**src/rtl/tx_symbol_source.sv**
```systemverilog
// rtl/tx_symbol_source.sv - multi-channel LFSR M-ASK test-symbol source with upsampler
//
// Purpose:
//   One Fibonacci LFSR feeds a natural-binary M-ASK mapper per channel. The
//   mapped symbols are upsampled by UPS, either by zero-stuffing (default) or
//   by zero-order hold, before going to the pulse-shaping filters.
//   Also reports the LFSR period and recovers from the all-zero lock-up state.
//
// Ports:
//   sys_clk     in   system clock
//   reset       in   asynchronous, active-high reset
//   sam_clk_en  in   one-cycle sample strobe
//   load        in   reload SEED and restart phase (only with sam_clk_en)
//   y           out  N_CH*DW signed samples, channel c at [c*DW +: DW]
//   sym_clk_en  out  one-cycle pulse on each new symbol
//   cycle       out  one-cycle pulse when the LFSR returns to SEED
//   lfsr_state  out  current LFSR state
//
// Configuration macro:
//   TX_SRC_ZOH_EN  defined: zero-order hold upsampler; undefined: zero-stuffing
module tx_symbol_source #(
  parameter int                  LFSR_LEN   = 22,
  parameter logic [LFSR_LEN-1:0] TAPS       = LFSR_LEN'(22'h300000),
  parameter logic [LFSR_LEN-1:0] SEED       = {LFSR_LEN{1'b1}},
  parameter int                  N_CH       = 2,
  parameter int                  BPS        = 2,
  parameter int                  UPS        = 4,
  parameter int                  DW         = 18,
  parameter int                  LEVEL_STEP = 32768
) (
  input  logic                 sys_clk,
  input  logic                 reset,
  input  logic                 sam_clk_en,
  input  logic                 load,
  output logic [N_CH*DW-1:0]   y,
  output logic                 sym_clk_en,
  output logic                 cycle,
  output logic [LFSR_LEN-1:0]  lfsr_state
);

  // Phase counter needs at least one bit even when UPS == 1.
  localparam int PH_W = (UPS > 1) ? $clog2(UPS) : 1;
  localparam logic [PH_W-1:0] PH_LAST = PH_W'(UPS - 1);

  // Mapper arithmetic runs 4 bits wider than the output so that the largest
  // level (7 * LEVEL_STEP for 8-ASK) can be detected and saturated.
  localparam int MW = DW + 4;
  localparam logic signed [MW-1:0] ODD_W   = MW'((2 ** BPS) - 1);
  localparam logic signed [MW-1:0] STEP_W  = MW'(LEVEL_STEP);
  localparam logic signed [MW-1:0] SAT_MAX = {5'b00000, {(DW-1){1'b1}}};
  localparam logic signed [MW-1:0] SAT_MIN = {5'b11111, {(DW-1){1'b0}}};

  logic [LFSR_LEN-1:0] state_q;
  logic [LFSR_LEN-1:0] state_step;
  logic                feedback;
  logic [PH_W-1:0]     ph_q;
  logic [PH_W-1:0]     ph_next;
  logic [N_CH*DW-1:0]  y_q;
  logic [N_CH*DW-1:0]  sym_levels;
  logic                sym_q;
  logic                cycle_q;
  logic                sym_event;

  // Natural-binary code k -> (2k - (2^BPS - 1)) * LEVEL_STEP, saturated to DW.
  function automatic logic [DW-1:0] map_level(input logic [BPS-1:0] code);
    logic signed [MW-1:0] lvl;
    logic signed [MW-1:0] prod;
    lvl  = $signed({{(MW-BPS-1){1'b0}}, code, 1'b0}) - ODD_W;
    prod = lvl * STEP_W;
    if (prod > SAT_MAX) begin
      map_level = SAT_MAX[DW-1:0];
    end else if (prod < SAT_MIN) begin
      map_level = SAT_MIN[DW-1:0];
    end else begin
      map_level = prod[DW-1:0];
    end
  endfunction

  // Each channel takes its own BPS-bit slice of the pre-step state.
  for (genvar c = 0; c < N_CH; c++) begin : g_map
    assign sym_levels[c*DW +: DW] = map_level(state_q[c*BPS +: BPS]);
  end

  assign feedback = ^(state_q & TAPS);

  // The all-zero state is a fixed point of the XOR feedback; escape it by
  // jumping back to SEED. The zero state itself maps to code 0 levels.
  always_comb begin
    state_step = {state_q[LFSR_LEN-2:0], feedback};
    if (state_q == '0) begin
      state_step = SEED;
    end
  end

  always_comb begin
    ph_next = ph_q + 1'b1;
    if (ph_q == PH_LAST) begin
      ph_next = '0;
    end
  end

  // load takes priority over a symbol event on the same strobe.
  assign sym_event = sam_clk_en && !load && (ph_q == '0);

  always_ff @(posedge sys_clk or posedge reset) begin
    if (reset) begin
      state_q <= SEED;
      ph_q    <= '0;
      y_q     <= '0;
      sym_q   <= 1'b0;
      cycle_q <= 1'b0;
    end else begin
      sym_q   <= 1'b0;
      cycle_q <= 1'b0;
      if (sam_clk_en) begin
        if (load) begin
          state_q <= SEED;
          ph_q    <= '0;
          y_q     <= '0;
        end else begin
          ph_q <= ph_next;
          if (sym_event) begin
            y_q     <= sym_levels;
            state_q <= state_step;
            sym_q   <= 1'b1;
            cycle_q <= (state_step == SEED);
          end else begin
`ifdef TX_SRC_ZOH_EN
            y_q <= y_q;
`else
            y_q <= '0;
`endif
          end
        end
      end
    end
  end

  assign y          = y_q;
  assign sym_clk_en = sym_q;
  assign cycle      = cycle_q;
  assign lfsr_state = state_q;

endmodule

```
**config.mk**
```make
export PLATFORM = asap7
export DESIGN_NAME = tx_symbol_source
export DESIGN_NICKNAME = d
export VERILOG_FILES = /design/src/rtl/tx_symbol_source.sv
export SDC_FILE = /design/constraint.sdc
export NUM_CORES = 1
export LEC_CHECK = 0
export ABC_AREA = 1
export BUFFER_PORTS_ARGS = -buffer_cell BUFx2_ASAP7_75t_R
export CORE_UTILIZATION = 45
export CORNER = BC
export DETAILED_ROUTE_END_ITERATION = 10
export GPL_TIMING_DRIVEN = 0
export PLACE_DENSITY = 0.73
export SLEW_MARGIN = 20
export SYNTH_ARGS = -nofsm -noshare
export SYNTH_HDL_FRONTEND = slang
export SYNTH_SLANG_ARGS = --single-unit
```
**constraint.sdc**
```tcl
# times in ps, capacitances in fF
create_clock -name sys_clk -period 180 [get_ports sys_clk]
set_input_delay 36 -clock sys_clk [delete_from_list [all_inputs] [get_ports sys_clk]]
set_output_delay 36 -clock sys_clk [all_outputs]
set_load 1 [all_outputs]
```
==> out/qor.txt, run 1 <==
=================================================================================
Outcome                                                              finished with violations
Violated checks                                                      negative setup slack
Clock sink total                                                               31
Fill cells                                                                    351
Die Span Y                                                                9.83 µm
Synth area leader                                                    DFFASRHQNx1_ASAP7_75t_R
Most instantiated library cell after synthesis                       INVx1_ASAP7_75t_R
Post-synthesis cell count                                                     208
Final-report setup violation count                                              2
Required time reported for the critical path endpoint                      211 ps
Routed vias/inst                                                             5.50
Pin count of the biggest net entering global routing                           32
Top cell type's share of synthesized area                                   42.6%
Gpl congestion                                                              0.502
Max-slew headroom                                                           24.9%
Number of warnings printed during yosys synthesis                               1
Final count of pins violating max slew                                          0
Total number of H-tree levels                                                   2
Count of vias placed by the detailed router                                  2141
Number of buffers inserted during clock tree synthesis                          5
Class of the worst hold path                                         primary input to flip-flop
Leak Pwr                                                                  23.4 nW
Number of DRC markers in iteration 0                                           27
Setup repair after global routing missed its margin                           yes
Min setup slack post-route                                               -1.87 ps
Most common library cells after synthesis                            34 x INVx1_ASAP7_75t_R, 32 x BUFx2_ASAP7_75t_R, 31 x DFFASRHQNx1_ASAP7_75t_R
Clock tree root buffer cell                                          BUFx2_ASAP7_75t_R
Peak fanout along the critical path                                             5
Input/output buffers                                                           33
Final Hold Violating Endpoints                                                  0
List of cells traversed by the critical path                         NAND2x1 -> NOR2x1 -> NAND2x2 -> NOR2x2 -> BUFx12f -> AOI22x1 -> NOR2x1 -> NAND2x1 -> NOR3x1
Largest stage delay, worst path                                             53 ps
Top flip-flop cell by instance count after synthesis                 DFFASRHQNx1_ASAP7_75t_R
Overall die area                                                         96.7 µm²
Clock insertion delay at the later pin of the skew report                   37 ps
Ports placed on the boundary                                                   64
Fmax                                                                     5.50 GHz
Clock Skew                                                                3.65 ps
Site row count                                                                 28
Initial core utilization                                                    47.0%
Post-detailed-placement half-perimeter wirelength                          409 µm
Number of inserted diodes                                                       0
Minimum period implied by the final worst setup slack                      182 ps
Via count of the first global-routing pass                                   1888
Clock buffer depth                                                              2
Max stage delay cell, worst path                                     DFFASRHQNx1_ASAP7_75t_R
Detail Route Antenna Nets                                                       0
Overall power                                                            0.558 mW
Number of max-cap violations                                                    0
Maximum vdd ir drop                                                     0.00352 V
Fraction of final layout cells sized beyond drive strength 1                35.4%
TritonCTS clock tree                                                        built
Cell types with the largest area share after synthesis               DFFASRHQNx1_ASAP7_75t_R 43%, BUFx2_ASAP7_75t_R 8.4%, AOI21x1_ASAP7_75t_R 8.0%
Power density over cell area                                         14900 nW/µm²
Crit path DAT                                                              213 ps
Layout area overhead                                                        35.9%
Total congestion overflow after global routing                                  0
Fraction of synthesis flops using an asynchronous set or reset pin           100%
Combined global-route utilization of all metal layers                       7.12%
Global-route wire length before repair                                     881 µm
Sort of element at the start of the critical path                       flip-flop
Critical Path End Type                                                  flip-flop
Area of the core                                                         58.8 µm²
Sequential element share of the synthesized area                            42.6%
Synthesized area divided by synthesized cell count                      0.133 µm²
Setup Total Neg Slack                                                    -2.51 ps
Overall die width                                                         9.83 µm
Register bit count reported by yosys                                           31
Total DRC errors in the routed layout                                           0
Number of distinct library cells after synthesis                               23
Count of TritonRoute iterations in the first routing pass                       2
Slew of the pin with the lowest slew margin                                240 ps
Total wire length                                                          556 µm
Avg WL per Cell                                                           1.43 µm
# nets final                                                                  336
Final Cycle Share                                                            101%
Type of the worst setup path                                         flip-flop to flip-flop
Post-synthesis instance area                                             27.6 µm²
Register clock-pin slew on the reported worst setup and hold paths          23 ps
=================================================================================
-- timing repair --
action	in CTS	in global routing
gates cloned	1	1
hold buffers	0	0
setup endpoints to repair	21	21
resized for setup	2	6
setup buffers	13	10
pin swaps	3	2
-- worst max-delay path, delay by kind of cell, from the launching register on --
family / cells / cell delay (ps)
AND/OR/NAND/NOR: 7 / 93
flip-flops: 1 / 53
buffers and inverters: 1 / 17
AO/OA/AOI/OAI: 1 / 11
-- metrics by stage --
step / setup WS (ps) / instances / hold slack (ps) / cell area (µm²) / util, %
2_1_floorplan: 4.93 / 267 / 41.1 / 30.2 / -
4_1_cts: -4.38 / 378 / 28.3 / 36.3 / 61.8
3_3_place_gp: -7.91 / 356 / 43.1 / 34.2 / 58.2
5_1_grt: -9.00 / 389 / 28.3 / 37.5 / 63.8
3_5_place_dp: -8.85 / 356 / 42.9 / 34.2 / 58.2
6_report: -1.87 / 389 / 28.4 / 37.5 / 63.8
-- area by class of cell --
type                            instances  area (µm²)  area share [%]
Buffer                                 38        3.18            8.47
Clock buffer                            8       0.787            2.10
Sequential cell                        31        11.8            31.3
Tie cell                               61        2.67            7.11
Inverter                               34        1.49            3.96
Multi-Input combinational cell        103        11.2            29.8
Timing Repair Buffer                   58        4.83            12.9
Tap cell                               56        1.63            4.35
-- state kept, by name (all words and copies together), names as in the netlist --
| register | flops |
|---|---|
| cycle | 1 |
| sym_clk_en | 1 |
| y | 5 |
| lfsr_state | 22 |
| ph_q | 2 |
-- kinds of logic (layout without fill, tap and decap cells) --
logic type / count (synthesis) / count (layout) / synth area share, %
xor+xnor: 1 / 1 / 0.581
flops: 31 / 31 / 42.6
compound gates: 40 / 40 / 17.9
simple gates: 62 / 62 / 21.9
other cells: 2 / 61 / 0.317
buf+inv: 72 / 138 / 16.8
-- cell usage in the layout, fill, tap and decap left out --
cell / synthesis / final
AND2x2_ASAP7_75t_R: 4 / 3
AND2x4_ASAP7_75t_R: 0 / 1
AND3x1_ASAP7_75t_R: 21 / 21
AO21x1_ASAP7_75t_R: 2 / 2
AO32x1_ASAP7_75t_R: 4 / 4
AOI21x1_ASAP7_75t_R: 19 / 19
AOI22x1_ASAP7_75t_R: 12 / 12
BUFx12f_ASAP7_75t_R: 1 / 1
BUFx2_ASAP7_75t_R: 32 / 71
BUFx3_ASAP7_75t_R: 3 / 23
BUFx4f_ASAP7_75t_R: 0 / 1
BUFx6f_ASAP7_75t_R: 2 / 6
BUFx8_ASAP7_75t_R: 0 / 2
DFFASRHQNx1_ASAP7_75t_R: 31 / 31
INVx1_ASAP7_75t_R: 34 / 34
NAND2x1_ASAP7_75t_R: 14 / 14
NAND2x2_ASAP7_75t_R: 5 / 5
NOR2x1_ASAP7_75t_R: 12 / 12
NOR2x2_ASAP7_75t_R: 3 / 3
NOR3x1_ASAP7_75t_R: 2 / 2
OA21x2_ASAP7_75t_R: 1 / 1
OAI21x1_ASAP7_75t_R: 2 / 2
OR3x1_ASAP7_75t_R: 1 / 1
TIEHIx1_ASAP7_75t_R: 1 / 31
TIELOx1_ASAP7_75t_R: 1 / 30
XOR2x2_ASAP7_75t_R: 1 / 1
-- final timing paths --
kind | startpoint | endpoint | slack, ps | depth (start not counted)
max | lfsr_state[17] | cycle | -2 | 9
max in group asynchronous | reset | lfsr_state[7] | 39 | 2
max reg2reg | lfsr_state[17] | cycle | -2 | 9
min in group asynchronous | reset | y[15] | 52 | 2
min | load | ph_q[1] | 28 | 4
min reg2reg | lfsr_state[17] | lfsr_state[17] | 43 | 1
-- routing by layer --
layer,track usage (%),up-vias,wire length (µm)
M1,-,820,-
M2,14.9,1105,179
M3,14.2,171,279
M4,2.95,45,66
M5,2.99,0,30
M6,0,0,0
M7,0,-,0
-- report_power, final --
part	internal, mW	switching (mW)	leakage, nW
combinational	0.0593	0.0760	19.1
sequential	0.230	0.0122	3.81
clock	0.0939	0.0862	0.565
No activity file was read; power rests on OpenSTA's default activity.
==> run 2: changes to the inputs <==
--- a/config.mk
+++ b/config.mk
@@ -7,11 +7,10 @@
 export LEC_CHECK = 0
 export ABC_AREA = 1
 export BUFFER_PORTS_ARGS = -buffer_cell BUFx2_ASAP7_75t_R
-export CORE_UTILIZATION = 45
+export CORE_UTILIZATION = 50
 export CORNER = BC
 export DETAILED_ROUTE_END_ITERATION = 10
-export GPL_TIMING_DRIVEN = 0
-export PLACE_DENSITY = 0.73
+export PLACE_DENSITY = 0.79
 export SLEW_MARGIN = 20
 export SYNTH_ARGS = -nofsm -noshare
 export SYNTH_HDL_FRONTEND = slang
==> run 2 against run 1 <==
  * The run now ends clean
  * Clock-buffer cell count is the same
  * Design area shrank 7.4%
  * Maximum frequency grew 4.0%
  * Utilization grew 0.61 points
  * Non-clock buffer count shrank 31
  * Die area shrank 8.0%
  * Routed wire length shrank 11%
  * Critical path type unchanged
  * Highest routed layer unchanged
==> out/qor.txt, run 2 (synthesized netlist as in run 1, its figures left out) <==
=================================================================================
TritonCTS clock tree                                                        built
Clock insertion delay at the later pin of the skew report                   37 ps   about the same
Input/output buffers                                                           33   unchanged
Clock buffer depth                                                              2   unchanged
R2R cell count                                                                  9   unchanged
Crit path DAT                                                              208 ps   -6 ps
Critical Path End Type                                                  flip-flop
Layout area overhead                                                        25.9%
Max-slew headroom                                                           72.4%   +48 points
Overall die area                                                         88.9 µm²   -8.0%
Count of vias placed by the detailed router                                  1969   -8.0%
Total wire length                                                          493 µm   -11%
Type of the worst setup path                                         flip-flop to flip-flop
Register-to-Register Setup Slack                                             5 ps   +7 ps
Count of TritonRoute iterations in the first routing pass                       3   +1
Destination of the worst register-to-register timing path                   cycle
Area of the multi-input gates                                            11.1 µm²   -0.52%
Routed vias/inst                                                             5.53   +0.49%
Post-route insts no fill                                                      356   -8.5%
Clock sink total                                                               31   unchanged
Fmax                                                                     5.72 GHz   +4.0%
Gpl congestion                                                              0.520   +3.5%
Initial core utilization                                                    51.2%   +4.2 points
Global-route wire length before repair                                     805 µm   -8.6%
Pin count of the biggest net entering global routing                           32   unchanged
Register clock-pin slew on the reported worst setup and hold paths          21 ps   about the same
Minimum period implied by the final worst setup slack                      175 ps   -6.99 ps
Slew of the pin with the lowest slew margin                               88.2 ps   -152 ps
Overall die width                                                         9.43 µm   -4.1%
Total number of H-tree levels                                                   2   unchanged
Total DRC errors in the routed layout                                           0   unchanged
Via count of the first global-routing pass                                   1790   -5.2%
Top library cells by usage in the layout, fill and taps aside        39 x BUFx2_ASAP7_75t_R, 34 x INVx1_ASAP7_75t_R, 31 x DFFASRHQNx1_ASAP7_75t_R, 31 x TIEHIx1_ASAP7_75t_R, 30 x TIELOx1_ASAP7_75t_R
Class of the worst hold path                                         primary input to asynchronous set/reset pin
Peak fanout along the critical path                                             5   unchanged
Reg-to-Reg Start                                                     lfsr_state[18]
Final Hold Violating Endpoints                                                  0   unchanged
Detail Route Antenna Nets                                                       0   unchanged
Final count of pins violating max slew                                          0   unchanged
Number of buffers inserted during clock tree synthesis                          5   unchanged
Site row count                                                                 27   -3.6%
Clock tree root buffer cell                                          BUFx2_ASAP7_75t_R
Clock Skew                                                                2.94 ps   -0.703 ps
Overall power                                                            0.543 mW   -2.6%
Number of flip-flops under the largest register name                           22   unchanged
Avg WL per Cell                                                           1.38 µm   -3.1%
Ports placed on the boundary                                                   64   unchanged
Sort of element at the start of the critical path                       flip-flop
Die Span Y                                                                9.43 µm   -4.1%
Number of max-cap violations                                                    0   unchanged
Leak Pwr                                                                  20.1 nW   -14%
Fraction of final layout cells sized beyond drive strength 1                28.8%   -6.6 points
Commonest non-fill, non-tap cell in the layout                       BUFx2_ASAP7_75t_R
Total instance count after detailed placement                                 348   -2.2%
Number of DRC markers in iteration 0                                           21   -22%
Critical Path Source                                                 lfsr_state[18]
Post-CTS setup-driven buffer insertion count                                    0   -13
Number of inserted diodes                                                       0   unchanged
Combined global-route utilization of all metal layers                       7.23%   +0.10 points
Required time reported for the critical path endpoint                      213 ps   about the same
Total congestion overflow after global routing                                  0   unchanged
# nets final                                                                  305   -9.2%
Register cell area after layout                                          11.8 µm²   unchanged
Final Cycle Share                                                           97.2%   -3.9 points
Fill cells                                                                    313   -11%
Post-detailed-placement half-perimeter wirelength                          401 µm   -2.1%
Maximum vdd ir drop                                                     0.00314 V   -11%
Setup repair after global routing missed its margin                           yes
Outcome                                                              finished, final reports clean
Area of the core                                                         53.9 µm²   -8.3%
Final-report setup violation count                                              0   -2
Power density over cell area                                         15600 nW/µm²   +5.2%
=================================================================================
[run 2: how the worst max path moves through the flow]
| stage | to | cells after the start |
|---|---|---|
| after detailed placement | cycle | 9 |
| after CTS | cycle | 9 |
| final | cycle | 9 |
| after floorplan | lfsr_state[19] | 8 |
| after global routing | cycle | 9 |
| after global placement | cycle | 9 |
[run 2: per-stage QoR]
step	setup WS (ps)	hold slack [ps]	area [µm²]	setup TNS, ps	util (%)
after floorplan	4.93	41.1	30.2	0	-
after global placement	9.60	46.1	33.9	0	62.9
after detailed placement	6.06	46.6	33.9	0	62.9
after CTS	2.63	23.4	34.7	0	64.4
after global routing	-1.94	22.5	34.8	-3.23	64.4
final	5.13	23.4	34.8	0	64.4
[run 2: power by group]
part           total (mW)  switching (mW)  internal [mW]
Combinational       0.123          0.0738         0.0488
Sequential          0.239         0.00919          0.230
Clock               0.182          0.0876         0.0940
[run 2: per-layer routing]
metal | wire length (µm) | vias to the layer above | global-route usage, %
M1 | - | 758 | -
M2 | 161 | 1035 | 15.1
M3 | 240 | 126 | 13.6
M4 | 52 | 50 | 2.61
M5 | 39 | 0 | 4.38
M6 | 0 | 0 | 0
M7 | 0 | - | 0
[run 2: area by class of cell]
type,count,area share (%)
Clock buffer,8,2.27
Inverter,34,4.28
Multi-Input combinational cell,103,32.0
Sequential cell,31,33.8
Tap cell,54,4.53
Tie cell,61,7.68
Timing Repair Buffer,65,15.4
[run 2: critical path, cell delays in order (launching register included)]
cell and delay, ps:
DFFASRHQNx1_ASAP7_75t_R 51, NAND2x2_ASAP7_75t_R 13, NOR2x1_ASAP7_75t_R 12, NAND2x2_ASAP7_75t_R 13, NOR2x2_ASAP7_75t_R 14, BUFx6f_ASAP7_75t_R 18
AOI22x1_ASAP7_75t_R 12, NOR2x1_ASAP7_75t_R 12, NAND2x1_ASAP7_75t_R 13, NOR3x1_ASAP7_75t_R 11
[run 2: repair_timing]
action	4_1_cts	5_1_grt
setup endpoints to repair	0	12
gates resized for setup	0	1
hold buffers	0	0
hold endpoints to repair	0	0
==> run 3: changes to the inputs <==
--- a/config.mk
+++ b/config.mk
@@ -5,12 +5,11 @@
 export SDC_FILE = /design/constraint.sdc
 export NUM_CORES = 1
 export LEC_CHECK = 0
-export ABC_AREA = 1
 export BUFFER_PORTS_ARGS = -buffer_cell BUFx2_ASAP7_75t_R
 export CORE_UTILIZATION = 50
 export CORNER = BC
 export DETAILED_ROUTE_END_ITERATION = 10
-export PLACE_DENSITY = 0.79
+export PLACE_DENSITY = 0.81
 export SLEW_MARGIN = 20
 export SYNTH_ARGS = -nofsm -noshare
 export SYNTH_HDL_FRONTEND = slang
==> run 3 against run 2 <==
  * Non-clock buffer count is 5 lower
  * Critical path depth is 5 lower
  * Sequential share of layout area is 6.4 points higher
  * Via count is 20% lower
  * Sequential power is 5% lower
  * Final cell count is 18% lower
  * Utilization is 2.9 points higher
  * Synthesized cell count is 25% lower
  * Die area is 13% lower
  * Area after synthesis is 17% lower
  * Highest routed layer unchanged
==> out/qor.txt, run 3 <==
=================================================================================
Outcome                                                              finished, final reports clean
Final Hold Violating Endpoints                                                  0   unchanged
Gpl congestion                                                              0.500   -3.8%
CP most frequent cell                                                OR5x1_ASAP7_75t_R
Fraction of final layout cells sized beyond drive strength 1                29.5%   +0.70 points
Post-synthesis instance area                                             22.9 µm²   -17%
Fraction of synthesis flops using an asynchronous set or reset pin           100%   unchanged
Bufs and invs on worst path                                                     0   -1
Number of DRC markers in iteration 0                                           21   unchanged
Setup repair after global routing missed its margin                            no
Post-CTS setup-driven buffer insertion count                                    0   unchanged
Number of buffers inserted during clock tree synthesis                          5   unchanged
Worst Min Path Start                                                         load
Clock buffer depth                                                              2   unchanged
Ports placed on the boundary                                                   64   unchanged
Combined global-route utilization of all metal layers                       6.93%   -0.30 points
Total instance count after detailed placement                                 286   -18%
Site row count                                                                 24   -11%
Number of buffers inserted by hold repair at cts                                0   unchanged
Commonest non-fill, non-tap cell in the layout                       BUFx2_ASAP7_75t_R
Layout area overhead                                                        27.3%
Avg WL per Cell                                                           1.41 µm   +2.1%
Count of vias placed by the detailed router                                  1574   -20%
Cell types with the largest area share after synthesis               DFFASRHQNx1_ASAP7_75t_R 51%, AOI22x1_ASAP7_75t_R 14%, BUFx2_ASAP7_75t_R 10%
Total length of routed M3 wires                                            194 µm   -19%
Number of max-cap violations                                                    0   unchanged
Reg-to-Reg Start                                                     lfsr_state[11]
Global-route wire length before repair                                     667 µm   -17%
Setup Total Neg Slack                                                        0 ps   unchanged
Clock Skew                                                                2.88 ps   -0.0667 ps
Power density over cell area                                         14800 nW/µm²   -5.2%
Number of flip-flops under the largest register name                           22   unchanged
Final Cycle Share                                                           95.7%   -1.4 points
Area of the core                                                         43.4 µm²   -20%
Design Area, Final                                                       29.2 µm²   -16%
Number of stages on the worst hold path                                         3
Post-synthesis cell count                                                     157   -25%
Fmax                                                                     5.80 GHz   +1.5%
Sequential element share of the synthesized area                            51.2%   +8.7 points
Max stage delay cell, worst path                                     DFFASRHQNx1_ASAP7_75t_R
Type of the worst setup path                                         flip-flop to flip-flop
Final count of pins violating max slew                                          0   unchanged
Synthesized area divided by synthesized cell count                      0.146 µm²   +10%
Die Span Y                                                                8.77 µm   -7.0%
Register bit count reported by yosys                                           31   unchanged
Input/output buffers                                                           33   unchanged
Hold-critical path endpoint                                               ph_q[1]
Synth area leader                                                    DFFASRHQNx1_ASAP7_75t_R
Total congestion overflow after global routing                                  0   unchanged
Kind of cell adding the most delay to the critical path              simple AND/OR/NAND/NOR gates
Resized Gates After CTS                                                         0   unchanged
Most instantiated library cell after synthesis                       INVx1_ASAP7_75t_R
Minimum period implied by the final worst setup slack                      172 ps   -2.57 ps
Peak fanout along the critical path                                             4   -1
Number of distinct library cells after synthesis                               22   -4.3%
Crit path DAT                                                              197 ps   -11 ps
Total DRC errors in the routed layout                                           0   unchanged
Most common library cells after synthesis                            33 x INVx1_ASAP7_75t_R, 32 x BUFx2_ASAP7_75t_R, 31 x DFFASRHQNx1_ASAP7_75t_R
Hold slack final                                                          17.1 ps   -6.33 ps
Final-report setup violation count                                              0   unchanged
List of cells traversed by the critical path                         OR4x1 -> OR5x1 -> OR5x1 -> AOI21x1
Fill cells                                                                    268   -14%
Initial core utilization                                                    52.9%   +1.7 points
Required time reported for the critical path endpoint                      205 ps   -8 ps
Top library cells by usage in the layout, fill and taps aside        39 x BUFx2_ASAP7_75t_R, 33 x INVx1_ASAP7_75t_R, 31 x DFFASRHQNx1_ASAP7_75t_R, 31 x TIEHIx1_ASAP7_75t_R, 30 x TIELOx1_ASAP7_75t_R
Register cell area after layout                                          11.8 µm²   unchanged
Total number of H-tree levels                                                   2   unchanged
Top flip-flop cell by instance count after synthesis                 DFFASRHQNx1_ASAP7_75t_R
Total wire length                                                          413 µm   -16%
Overall die area                                                         76.9 µm²   -13%
Via count of the first global-routing pass                                   1497   -16%
Overall die width                                                         8.77 µm   -7.0%
Number of inserted diodes                                                       0   unchanged
M2 wire length                                                             129 µm   -20%
Leak Pwr                                                                  16.5 nW   -18%
Post-route insts no fill                                                      292   -18%
Post-detailed-placement half-perimeter wirelength                          330 µm   -18%
Register clock-pin slew on the reported worst setup and hold paths          20 ps   -2 ps
Net switching power figure                                               0.137 mW   -19%
Count of TritonRoute iterations in the first routing pass                       3   unchanged
Destination of the worst register-to-register timing path                   cycle
Slew of the pin with the lowest slew margin                               86.2 ps   -1.95 ps
Part of the power in registers                                              52.3%   +8.3 points
Class of the worst hold path                                         primary input to flip-flop
R2R cell count                                                                  4   -5
Register-to-Register Setup Slack                                             8 ps   +3 ps
Routed vias/inst                                                             5.39   -2.5%
Net switching fraction of the power                                         31.8%   +0.37 points
Area of the multi-input gates                                            6.56 µm²   -41%
Pin count of the biggest net entering global routing                           32   unchanged
Cell-internal power                                                      0.295 mW   -21%
Maximum vdd ir drop                                                     0.00294 V   -6.6%
# nets final                                                                  249   -18%
Clock insertion delay at the later pin of the skew report                   36 ps   -2 ps
Critical Path End Type                                                  flip-flop
Largest stage delay, worst path                                             53 ps   +2 ps
Sum of M4 wire segment lengths after detailed routing                       61 µm   +17%
Combinational power share                                                   19.5%   -3.1 points
Clock network fraction of total power                                       28.2%   -5.2 points
Number of warnings printed during yosys synthesis                               1   unchanged
Overall power                                                            0.433 mW   -20%
Max-slew headroom                                                           73.1%   +0.61 points
Top cell type's share of synthesized area                                   51.2%   +8.7 points
Placement-stage cell area                                                28.8 µm²   -15%
Sort of element at the start of the critical path                       flip-flop
TritonCTS clock tree                                                        built
Clock tree root buffer cell                                          BUFx2_ASAP7_75t_R
Detail Route Antenna Nets                                                       0   unchanged
Clock sink total                                                               31   unchanged
=================================================================================
run 3: changes by cell type in the layout (fill, tap and decap cells not counted), sizes merged, moves of 7 or more:
cell,before,now
AND3,21,0
AOI21,19,2
NAND2,19,4
NOR2,15,0
AOI22,12,22
BUF,73,66
run 3: cell families after synthesis:
kind of cell              count (synthesis)  share of synthesized area [%]
AOI/OAI and AO/OA                        33                           20.0
xor gates and xnor gates                  1                          0.699
buffers and inverters                    72                           19.8
DFF                                      31                           51.2
other                                     2                          0.381
and+or+nand+nor                          18                           7.88
run 3: worst max path at each step:
stage                               from    end  slack [ps]  cells after the start
final                     lfsr_state[11]  cycle           8                      4
after global placement    lfsr_state[11]  cycle          13                      4
after global routing      lfsr_state[11]  cycle           6                      4
after floorplan           lfsr_state[20]  cycle          10                      5
after CTS                 lfsr_state[11]  cycle           9                      4
after detailed placement  lfsr_state[11]  cycle          10                      4
run 3: area by class of cell:
cell class	instances	area share (%)
clock buffers	6	1.50
inverters	34	5.14
tie cells	61	9.14
multi-input cells	52	22.5
repair buffers	60	16.7
flip-flops and latches	31	40.2
well taps	48	4.79
run 3: power by group through the flow:
stage / clock (mW) / sequential [mW] / combinational, mW
after floorplan: 0 / 0.234 / 0.0775
after global placement: 0 / 0.233 / 0.0841
after detailed placement: 0 / 0.233 / 0.0845
after CTS: 0.124 / 0.227 / 0.0845
after global routing: 0.131 / 0.227 / 0.0897
final: 0.122 / 0.226 / 0.0845
run 3: layer usage:
layer	vias up	global-route usage (%)	share of wire [%]
M1	598	-	-
M2	825	13.4	31
M3	114	13.1	47
M4	37	3.97	15
M5	0	3.76	6.5
M6	0	0	0
M7	-	0	0
run 3: worst min-delay path, delay by kind of cell:
| kind | cells | cell delay, ps |
|---|---|---|
| AND/OR/NAND/NOR | 1 | 12 |
| AO/OA/AOI/OAI | 1 | 5 |
| buffers and inverters | 1 | 12 |
run 3: metrics by stage:
step                util [%]  setup WS (ps)
finish                  67.3           7.70
global route            67.3           5.98
CTS                     67.3           8.60
detailed placement      66.3           10.1
global placement        66.3           13.3
floorplan                  -           9.70
